[src/rtl/eth_tx_sched.sv]
// ---------------------------------------------------------------------------
// eth_tx_sched
//
// Purpose:
//   Shares the single Ethernet transmit path (eth_tx_block) between three
//   frame sources: the ack/nack generator (ACK), the debug send-data queue
//   (SND) and the memory-response engine (MEM). Exactly one frame is offered
//   at a time on the tx block's queue-style interface. The tx block's payload
//   BRAM address is rebased onto the granted source's buffer window, and an
//   inter-frame gap of IFG_CYCLES idle cycles is enforced after tx_en falls.
//
// Parameters:
//   IFG_CYCLES     idle cycles after tx_en falls before the next offer (1..255)
//
// Ports:
//   clk, reset     system clock, synchronous active-high reset
//   ack_req/val    ack/nack frame pending, 1=ack 0=nack
//   ack_pop        one-cycle accept pulse back to the ack source
//   snd_req/len/base, snd_pop   send-data descriptor and accept pulse
//   mem_req/len/base, mem_pop   memory-response descriptor and accept pulse
//   tx_ack_empty, tx_ack_data, tx_send_empty, tx_len, tx_mem_ack
//                  registered offer towards eth_tx_block
//   tx_ack_re, tx_send_re, tx_en, tx_addr
//                  read strobes, frame-in-progress and payload address from
//                  eth_tx_block
//   bram_addr      tx_addr rebased onto the granted buffer (combinational)
//   frame_cnt      frames accepted since reset, wraps at 16 bits
// ---------------------------------------------------------------------------
module eth_tx_sched #(
    parameter int IFG_CYCLES = 12
) (
    input  logic        clk,
    input  logic        reset,
    input  logic        ack_req,
    input  logic        ack_val,
    output logic        ack_pop,
    input  logic        snd_req,
    input  logic [15:0] snd_len,
    input  logic [9:0]  snd_base,
    output logic        snd_pop,
    input  logic        mem_req,
    input  logic [15:0] mem_len,
    input  logic [9:0]  mem_base,
    output logic        mem_pop,
    output logic        tx_ack_empty,
    output logic        tx_ack_data,
    output logic        tx_send_empty,
    output logic [15:0] tx_len,
    output logic        tx_mem_ack,
    input  logic        tx_ack_re,
    input  logic        tx_send_re,
    input  logic        tx_en,
    input  logic [9:0]  tx_addr,
    output logic [9:0]  bram_addr,
    output logic [15:0] frame_cnt
);

    typedef enum logic [1:0] {
        SCH_IDLE,
        SCH_OFFER,
        SCH_BUSY,
        SCH_GAP
    } state_t;

    typedef enum logic [1:0] {
        SRC_ACK,
        SRC_SND,
        SRC_MEM
    } src_t;

    // The counter runs from IFG_CYCLES-1 down to 0, giving IFG_CYCLES gap cycles.
    localparam logic [7:0] GAP_LOAD = 8'(IFG_CYCLES - 1);

    state_t      state_q,      state_d;
    src_t        last_q,       last_d;
    src_t        cur_q,        cur_d;
    logic        ack_empty_q,  ack_empty_d;
    logic        ack_data_q,   ack_data_d;
    logic        send_empty_q, send_empty_d;
    logic [15:0] len_q,        len_d;
    logic        mem_ack_q,    mem_ack_d;
    logic [9:0]  base_q,       base_d;
    logic        ack_pop_q,    ack_pop_d;
    logic        snd_pop_q,    snd_pop_d;
    logic        mem_pop_q,    mem_pop_d;
    logic [15:0] cnt_q,        cnt_d;
    logic [7:0]  gap_q,        gap_d;

    src_t        win;
    logic        any_req;
    logic        strobe_hit;

    // Round-robin arbiter: search starts at the source after the last winner,
    // so a continuously requesting source waits at most two frames.
    always_comb begin
        win     = SRC_ACK;
        any_req = ack_req | snd_req | mem_req;
        case (last_q)
            SRC_ACK: begin
                if (snd_req)      win = SRC_SND;
                else if (mem_req) win = SRC_MEM;
                else              win = SRC_ACK;
            end
            SRC_SND: begin
                if (mem_req)      win = SRC_MEM;
                else if (ack_req) win = SRC_ACK;
                else              win = SRC_SND;
            end
            default: begin
                if (ack_req)      win = SRC_ACK;
                else if (snd_req) win = SRC_SND;
                else              win = SRC_MEM;
            end
        endcase
    end

    // The ack frame is consumed through tx_ack_re; send and memory frames both
    // use the send-data queue and are consumed through tx_send_re.
    always_comb begin
        strobe_hit = (cur_q == SRC_ACK) ? tx_ack_re : tx_send_re;
    end

    // Next-state and registered-output logic of the scheduler FSM.
    always_comb begin
        state_d      = state_q;
        last_d       = last_q;
        cur_d        = cur_q;
        ack_empty_d  = ack_empty_q;
        ack_data_d   = ack_data_q;
        send_empty_d = send_empty_q;
        len_d        = len_q;
        mem_ack_d    = mem_ack_q;
        base_d       = base_q;
        ack_pop_d    = 1'b0;
        snd_pop_d    = 1'b0;
        mem_pop_d    = 1'b0;
        cnt_d        = cnt_q;
        gap_d        = gap_q;

        case (state_q)
            SCH_IDLE: begin
                if (any_req) begin
                    last_d  = win;
                    cur_d   = win;
                    state_d = SCH_OFFER;
                    case (win)
                        SRC_ACK: begin
                            ack_empty_d = 1'b0;
                            ack_data_d  = ack_val;
                            len_d       = 16'd0;
                            base_d      = 10'd0;
                            mem_ack_d   = 1'b0;
                        end
                        SRC_SND: begin
                            send_empty_d = 1'b0;
                            len_d        = snd_len;
                            base_d       = snd_base;
                            mem_ack_d    = 1'b0;
                        end
                        default: begin
                            send_empty_d = 1'b0;
                            len_d        = mem_len;
                            base_d       = mem_base;
                            mem_ack_d    = 1'b1;
                        end
                    endcase
                end
            end

            SCH_OFFER: begin
                if (strobe_hit) begin
                    ack_empty_d  = 1'b1;
                    send_empty_d = 1'b1;
                    cnt_d        = cnt_q + 16'd1;
                    state_d      = SCH_BUSY;
                    case (cur_q)
                        SRC_ACK: ack_pop_d = 1'b1;
                        SRC_SND: snd_pop_d = 1'b1;
                        default: mem_pop_d = 1'b1;
                    endcase
                end
            end

            // A frame that never raises tx_en (ack or zero length) leaves after one cycle.
            SCH_BUSY: begin
                if (!tx_en) begin
                    gap_d   = GAP_LOAD;
                    state_d = SCH_GAP;
                end
            end

            // Length and mem flag stay visible through the gap and are cleared on exit.
            SCH_GAP: begin
                if (gap_q == 8'd0) begin
                    state_d   = SCH_IDLE;
                    mem_ack_d = 1'b0;
                    len_d     = 16'd0;
                end else begin
                    gap_d = gap_q - 8'd1;
                end
            end

            default: begin
                state_d = SCH_IDLE;
            end
        endcase
    end

    // State and output registers; reset abandons any offer without a pop.
    always_ff @(posedge clk) begin
        if (reset) begin
            state_q      <= SCH_IDLE;
            last_q       <= SRC_MEM;
            cur_q        <= SRC_ACK;
            ack_empty_q  <= 1'b1;
            ack_data_q   <= 1'b0;
            send_empty_q <= 1'b1;
            len_q        <= 16'd0;
            mem_ack_q    <= 1'b0;
            base_q       <= 10'd0;
            ack_pop_q    <= 1'b0;
            snd_pop_q    <= 1'b0;
            mem_pop_q    <= 1'b0;
            cnt_q        <= 16'd0;
            gap_q        <= 8'd0;
        end else begin
            state_q      <= state_d;
            last_q       <= last_d;
            cur_q        <= cur_d;
            ack_empty_q  <= ack_empty_d;
            ack_data_q   <= ack_data_d;
            send_empty_q <= send_empty_d;
            len_q        <= len_d;
            mem_ack_q    <= mem_ack_d;
            base_q       <= base_d;
            ack_pop_q    <= ack_pop_d;
            snd_pop_q    <= snd_pop_d;
            mem_pop_q    <= mem_pop_d;
            cnt_q        <= cnt_d;
            gap_q        <= gap_d;
        end
    end

    assign ack_pop       = ack_pop_q;
    assign snd_pop       = snd_pop_q;
    assign mem_pop       = mem_pop_q;
    assign tx_ack_empty  = ack_empty_q;
    assign tx_ack_data   = ack_data_q;
    assign tx_send_empty = send_empty_q;
    assign tx_len        = len_q;
    assign tx_mem_ack    = mem_ack_q;
    assign frame_cnt     = cnt_q;

    // Buffer windows wrap modulo the 1024-word BRAM.
    assign bram_addr = base_q + tx_addr;

endmodule
[config.mk]
export PLATFORM = asap7
export DESIGN_NAME = eth_tx_sched
export DESIGN_NICKNAME = d
export VERILOG_FILES = /design/src/rtl/eth_tx_sched.sv
export SDC_FILE = /design/constraint.sdc
export NUM_CORES = 1
export LEC_CHECK = 0
export BUFFER_PORTS_ARGS = -buffer_cell BUFx2_ASAP7_75t_R
export CORE_UTILIZATION = 57
export CORNER = BC
export DETAILED_ROUTE_END_ITERATION = 8
export GPL_ROUTABILITY_DRIVEN = 0
export HOLD_SLACK_MARGIN = 8.0
export PLACE_DENSITY = 0.85
export RECOVER_POWER = 100
export SYNTH_ARGS = -nofsm -noshare
export SYNTH_HDL_FRONTEND = slang
export SYNTH_SLANG_ARGS = --single-unit
[constraint.sdc]
# times in ps, capacitances in fF
create_clock -name clk -period 470 [get_ports clk]
set_clock_uncertainty 20 [all_clocks]
set_input_delay 94 -clock clk [delete_from_list [all_inputs] [get_ports clk]]
set_output_delay 94 -clock clk [all_outputs]
set_load 0.5 [all_outputs]
Word-level counts from Yosys, hierarchy flattened

Index checks and enable logic that the tools add are counted.

Register bits: 63
Bits of input ports: 71
Output and inout bits: 49
Logic and storage cells: 88

Add/sub/neg operators: 3
Equal/unequal tests: 13
Mux-type cells: 35
Bitwise operators: 4
Reductions and logical operators: 19

Operators with widths:

| operator                | count |
|---|---|
| $pmux W16 S2            | 2 |
| $mux W16                | 2 |
| $pmux W10 S2            | 1 |
| $mux W2                 | 9 |
| $add A16 B1 Y16 const B | 1 |
| $mux W8                 | 2 |
| $pmux W8 S2             | 1 |
| $mux W1                 | 13 |
| $ne A2 B2 Y1 const B    | 6 |
| $reduce_and A4 Y1       | 3 |
| $add A10 B10 Y10        | 1 |
| $reduce_and A3 Y1       | 3 |
| $eq A2 B1 Y1 const B    | 4 |
| $logic_not A2 Y1        | 4 |
| $logic_not A8 Y1        | 1 |
| $pmux W2 S4             | 1 |
| $sub A8 B1 Y8 const B   | 1 |
| $pmux W1 S2             | 3 |
| $reduce_bool A2 Y1      | 3 |
| $eq A2 B2 Y1 const B    | 2 |
| $pmux W2 S2             | 1 |
| $reduce_and A2 Y1       | 2 |
| $reduce_or A2 Y1        | 2 |
| $reduce_or A3 Y1        | 1 |
| other kinds (3)         | 5 |

Logic depth before layout (Yosys ltp)

Gate-level depths: netlist (run 1).

Depth in word-level cells: 8
Mapped depth: 8
Depth with buffers taken out: 8

Least setup slack after synthesis (run 1)

Ideal clock, no wire load.

Kind: in2out
Start point: input port tx_addr[1]
End point: output port bram_addr[8]
Arrival: 223.9 ps
Required time: 356.0 ps
Setup slack: 132.1 ps
Stages on the path: 7
Cells stage by stage: INVx1 -> FAx1 -> INVx1 -> MAJx2 -> AOI221x1 -> OR5x1 -> AND4x1

Cells in the longest elaborated chain, start to end: 1

Ends and longest elaborated chain:

| element          | line | text |
|---|---|---|
| from (decl)      | 53   | `input logic [9:0] tx_addr,` |
| $add A10 B10 Y10 | 255  | `assign bram_addr = base_q + tx_addr;` |
| to (decl)        | 54   | `output logic [9:0] bram_addr,` |

Every way passes these cells.

Final worst setup path (run 1)

Start point: register base_q[0]
End point: output port bram_addr[8]

Cells in the longest elaborated chain, start to end: 1

Ends and longest elaborated chain:

| element                | line | text |
|---|---|---|
| from (decl)            | 82   | `logic [9:0] base_q, base_d;` |
| from (signal assigned) | 235  | `base_q <= base_d;` |
| $add A10 B10 Y10       | 255  |  |

Every way passes these cells.

==> results of run 1 <==
==> through the flow <==
| step | cell area (µm²) | hold slack [ps] | cells |
|---|---|---|---|
| final | 62.68 | 16.30 | 587 |
| after global routing | 62.68 | 17.17 | 587 |
| after global placement | 60.33 | 14.87 | 571 |
| after CTS | 62.71 | 16.32 | 587 |
| after floorplan | 51.26 | 12.47 | 403 |
| after detailed placement | 60.33 | 15.38 | 571 |
==> layout make-up <==
cell class	count	area, µm²	area share
clock buffers	13	2.085	0.03326
repair buffers	121	8.835	0.1410
flip-flops and latches	62	18.08	0.2884
well taps	68	1.983	0.03164
clock inverters	3	0.2916	0.004652
inverters	70	3.062	0.04885
multi-input cells	250	28.34	0.4522
==> report_power, final <==
group	internal, mW	total (mW)	switching (mW)	leakage, nW
Combinational	0.127	0.240	0.113	26.5
Sequential	0.235	0.258	0.0231	10.1
Clock	0.120	0.204	0.0836	2.08
==> placed cells by master, fill, tap and decap left out, types with 4 or more instances in the layout <==
master / instances
XNOR2x2: 13
AOI22x1: 16
NOR2x1: 8
OR2x2: 11
INVx1: 70
DFFHQNx1: 62
AND2x2: 14
AOI21x1: 7
BUFx2: 129
OA211x2: 23
NAND2x1: 23
AO221x1: 11
AND3x1: 22
OR3x1: 19
OAI22x1: 18
AO21x1: 18
OA21x2: 4
OAI21x1: 11
==> sequential cells by signal (all words and copies together), names as in the netlist <==
name and flops:
frame_cnt 16, cur_q 1, tx_len 16, snd_pop 1, mem_pop 1, tx_mem_ack 1, last_q 2, tx_send_empty 1
ack_pop 1, gap_q 8, tx_ack_data 1, state_q 2, tx_ack_empty 1, base_q 10
==> critical path, cell delays in order (launching register included) <==
cell and delay, ps:
DFFHQNx1 47, INVx1 13, NAND2x1 15, FAx1 20
INVx1 13, MAJx2 21, AOI221x1 25, OR5x1 37
AND4x1 13, BUFx2 12
==> path summary, 6_finish.rpt <==
check / from / endpoint / slack [ps] / cells after the start
setup / recovery: base_q[0] / bram_addr[8] / 94 / 9
hold reg to reg: tx_len[8] / tx_len[8] / 16 / 1
setup reg to reg: last_q[0] / base_q[3] / 193 / 5
hold / removal: tx_len[8] / tx_len[8] / 16 / 1
==> logic make-up after synthesis <==
logic type,count (synthesis),share of synthesized area
xor+xnor,17,0.05347
buf+inv,91,0.09414
fa+ha+maj,3,0.009101
compound gates,118,0.2898
simple gates,112,0.2008
flops,62,0.3527
==> metal layers <==
layer  vias up  global-route usage  wire length (µm)
M1        1619                   -                 -
M2        2049              0.1989               380
M3         285              0.1816               470
M4          69             0.04118               113
M5           0             0.04167                56
M6           0                   0                 0
M7           -                   0                 0
==> results.txt, run 1 <==
DRT iter0 DRCs: 70
Setup WS pre-CTS: 94.85 ps
Avg Inst Size Synth: 0.1272 µm²
Util after Layout: 0.7225
Vias in the first global route: 3830
DP Wirelength: 802.8 µm
Cell chosen for the clock root: BUFx2
Type of origin of the critical path: register
Final setup viols: 0
Initial Util: 0.5909
Post-synthesis register bit count: 62
Post-synth top cells: INVx1 (70), DFFHQNx1 (62), NAND2x1 (23), OA211x2 (23), AND3x1 (22)
Critical path type: register to output port
Total power: 0.7017 mW
Worst EP required: 356 ps
Power per cell area: 11190 nW/µm²
Worst-margin pin slew: 162.7 ps
Synth top area share: 0.3527
TritonCTS Buffers: 9
IO Pins: 120
Via Count: 4022
Mapped cell area: 51.26 µm²
Yosys top cell by area: DFFHQNx1
WL final: 1020 µm
Total of max-cap violations: 0
Hold WC Path Type: register to register
Chip height: 11.48 µm
Core ar.: 86.75 µm²
Period utilization: 0.8000
Crit Path Max Fanout: 4
Post_cts resized: 0
CP Capture Type: output port
Post-Syn Nets: 475
Gr usage total: 0.09441
Status: complete, no violations
Seq/Total Area, Yosys: 0.3527
Max_slew headroom: 0.4917
Setup WS post-layout: 94.01 ps
RSZ-0062 raised after global routing: no
Mapped Cells: 403
Detail Route Antenna Nets: 0
Final nets: 586
Yosys cell types: 39
Vias/cell: 6.852
Final hold viol count: 0
First-pass DRT Iterations: 4
Tmin final: 376.0 ps
Fin. max-slew vios: 0
Synth area leaders: DFFHQNx1 (35%), INVx1 (6.0%), OA211x2 (5.2%), OAI22x1 (5.1%), AOI22x1 (4.6%)
Die area: 131.9 µm²
Area grow syn2layout: 22.27%
N_diodes: 0
Pin count of the biggest net entering global routing: 36
H-Tree Depth: 3
Congestion Overflow GR: 0
First-pass GRT wire length: 1665 µm
Routed len/inst: 1.738 µm
# rows: 34
CTS Hold Buffers Added: 0
Maximum buffer depth of the clock tree: 2
Top-count cell post-synth: INVx1
DIE WIDTH: 11.48 µm
# port buffers: 119
# DRC: 0
CTS tree: done
Worst-skew pair later-pin latency: 47 ps
Ys flop type: DFFHQNx1
Critical Path AT: 262 ps
Fillers: 469
Async SR Flop Fraction: 0
Final TNS setup: 0 ps
Number of warnings issued by yosys: 1
Max Clk Rate: 2660 MHz
Post-CTS Setup Inserts: 0
Clock transition at path regs: 27 ps
Static leakage: 38.64 nW
VDD IR max: 0.003844 V
Ratio of cells with drive above 1 in the final layout: 0.4104
Clock sinks: 62
No activity file was read; power rests on OpenSTA's default activity.
==> inputs of run 2 (changes only) <==
Settings changed: CORE_UTILIZATION 57 to 48, PLACE_DENSITY 0.85 to 0.76.
Clock period 470 ps to 320 ps, I/O delays scaled along.
==> results.txt, run 2 (synthesis gave the netlist of run 1 again) <==
Power per cell area: 15550 nW/µm²
TritonCTS Buffers: 9
Maximum buffer depth of the clock tree: 2
Top delay family on crit path: simple AND/OR/NAND/NOR gates
Clock sinks: 62
DP Wirelength: 798.8 µm
Hold WC Path Type: input port to register
Max Clk Rate: 3021 MHz
CP Capture Type: output port
Detail Route Antenna Nets: 0
Most frequent cells in the layout: BUFx2 (127), INVx1 (70), DFFHQNx1 (62)
Chip height: 12.33 µm
DRT iter0 DRCs: 53
First-pass GRT wire length: 1676 µm
VDD IR max: 0.006108 V
DIE WIDTH: 12.33 µm
First-pass DRT Iterations: 4
Final nets: 598
Critical Path AT: 247 ps
Total of max-cap violations: 0
RSZ-0062 raised after global routing: yes
Post-route cell area: 63.39 µm²
# rows: 37
Setup WS post-layout: -10.98 ps
Congestion Overflow GR: 0
Reg2reg start: last_q[0]
Vias in the first global route: 3954
CP bufs+invs: 3
Worst-margin pin slew: 83.41 ps
Hold path depth: 3
CTS tree: done
Critical path type: register to output port
H-Tree Depth: 3
Final hold viol count: 0
Vias/cell: 6.672
# port buffers: 119
Commonest non-fill, non-tap cell in the layout: BUFx2
Via Count: 4030
Die area: 152.1 µm²
Worst EP required: 236 ps
CP Cell Sequence: INVx1, NAND2x1, FAx1, INVx1, MAJx2, AOI221x1, OR5x1, AND4x1, BUFx3
Static leakage: 39.20 nW
Core ar.: 102.5 µm²
Crit Path Max Fanout: 4
Tmin final: 331.0 ps
Area grow syn2layout: 23.66%
Worst path depth: 9
N_diodes: 0
Slowest stage cell, crit path: DFFHQNx1
Placed Cells: 584
Max incr delay on CP: 42 ps
Clock transition at path regs: 24 ps
Initial Util: 0.5001
Period utilization: 1.034
Ratio of cells with drive above 1 in the final layout: 0.4226
Cell chosen for the clock root: BUFx2
Post-Layout Cell Count: 604
Placed Area: 61.12 µm²
R2R cell count: 6
Fin. max-slew vios: 0
Max_slew headroom: 0.7393
Routed len/inst: 1.722 µm
Type of origin of the critical path: register
Pin count of the biggest net entering global routing: 21
Worst-skew pair later-pin latency: 45 ps
Util after Layout: 0.6185
# DRC: 0
Final setup viols: 2
WL final: 1040 µm
Hold path startpoint: mem_len[14]
Final TNS setup: -14.02 ps
IO Pins: 120
Violated checks: negative setup slack
Crit path from: base_q[0]
Gr usage total: 0.08414
Status: complete, but fails checks
Fillers: 571
Total power: 0.9856 mW
Cell mode on critical path: INVx1
==> run 2: through the flow <==
stage          hold slack [ps]  worst slack (ps)
4_1_cts                  8.969            -9.850
3_5_place_dp             14.23             6.494
2_1_floorplan            12.47             42.06
6_report                 9.693            -10.98
3_3_place_gp             14.74             9.570
5_1_grt                  8.158            -21.97
==> run 2: final cells by class <==
class,instances,area (µm²),area share
Multi-Input combinational cell,250,28.34,0.4471
Sequential cell,62,18.08,0.2852
Clock buffer,14,1.750,0.02760
Clock inverter,1,0.07290,0.001150
Inverter,70,3.062,0.04830
Tap cell,74,2.158,0.03404
Timing Repair Buffer,133,9.929,0.1566
==> run 2: repair_timing <==
action / 4_1_cts / 5_1_grt
endpoints found under the hold margin: 0 / 0
endpoints found under the setup margin: 2 / 3
gates resized for setup: 2 / 0
pin swaps: 5 / 3
setup buffers: 3 / 2
hold buffers: 0 / 0
==> run 2: final timing paths <==
check	endpoint	slack, ps
worst min-delay path	tx_len[14]	10
worst max-delay path	bram_addr[8]	-11
worst min register to register	gap_q[7]	15
worst max register to register	frame_cnt[14]	61
==> run 2: power breakdown <==
group	internal, mW	switching [mW]
combinational	0.198	0.176
clock	0.133	0.105
sequential	0.345	0.0284
==> run 2: layer usage <==
layer  global-route usage  routed length [µm]  up-vias
M6                      0                   0        0
M7                      0                   0        -
M3                 0.1687                 478      245
M5                0.03991                  61        0
M4                0.03147                 113       73
M2                 0.1725                 387     2070
M1                      -                   -     1642
==> run 2: worst register-to-register path: stages, from the launching register on <==
cell and delay, ps:
DFFHQNx1 60, AND3x4 28, AOI21x1 11, OR3x1 38, OR5x1 55, OR3x1 30, AOI21x1 10
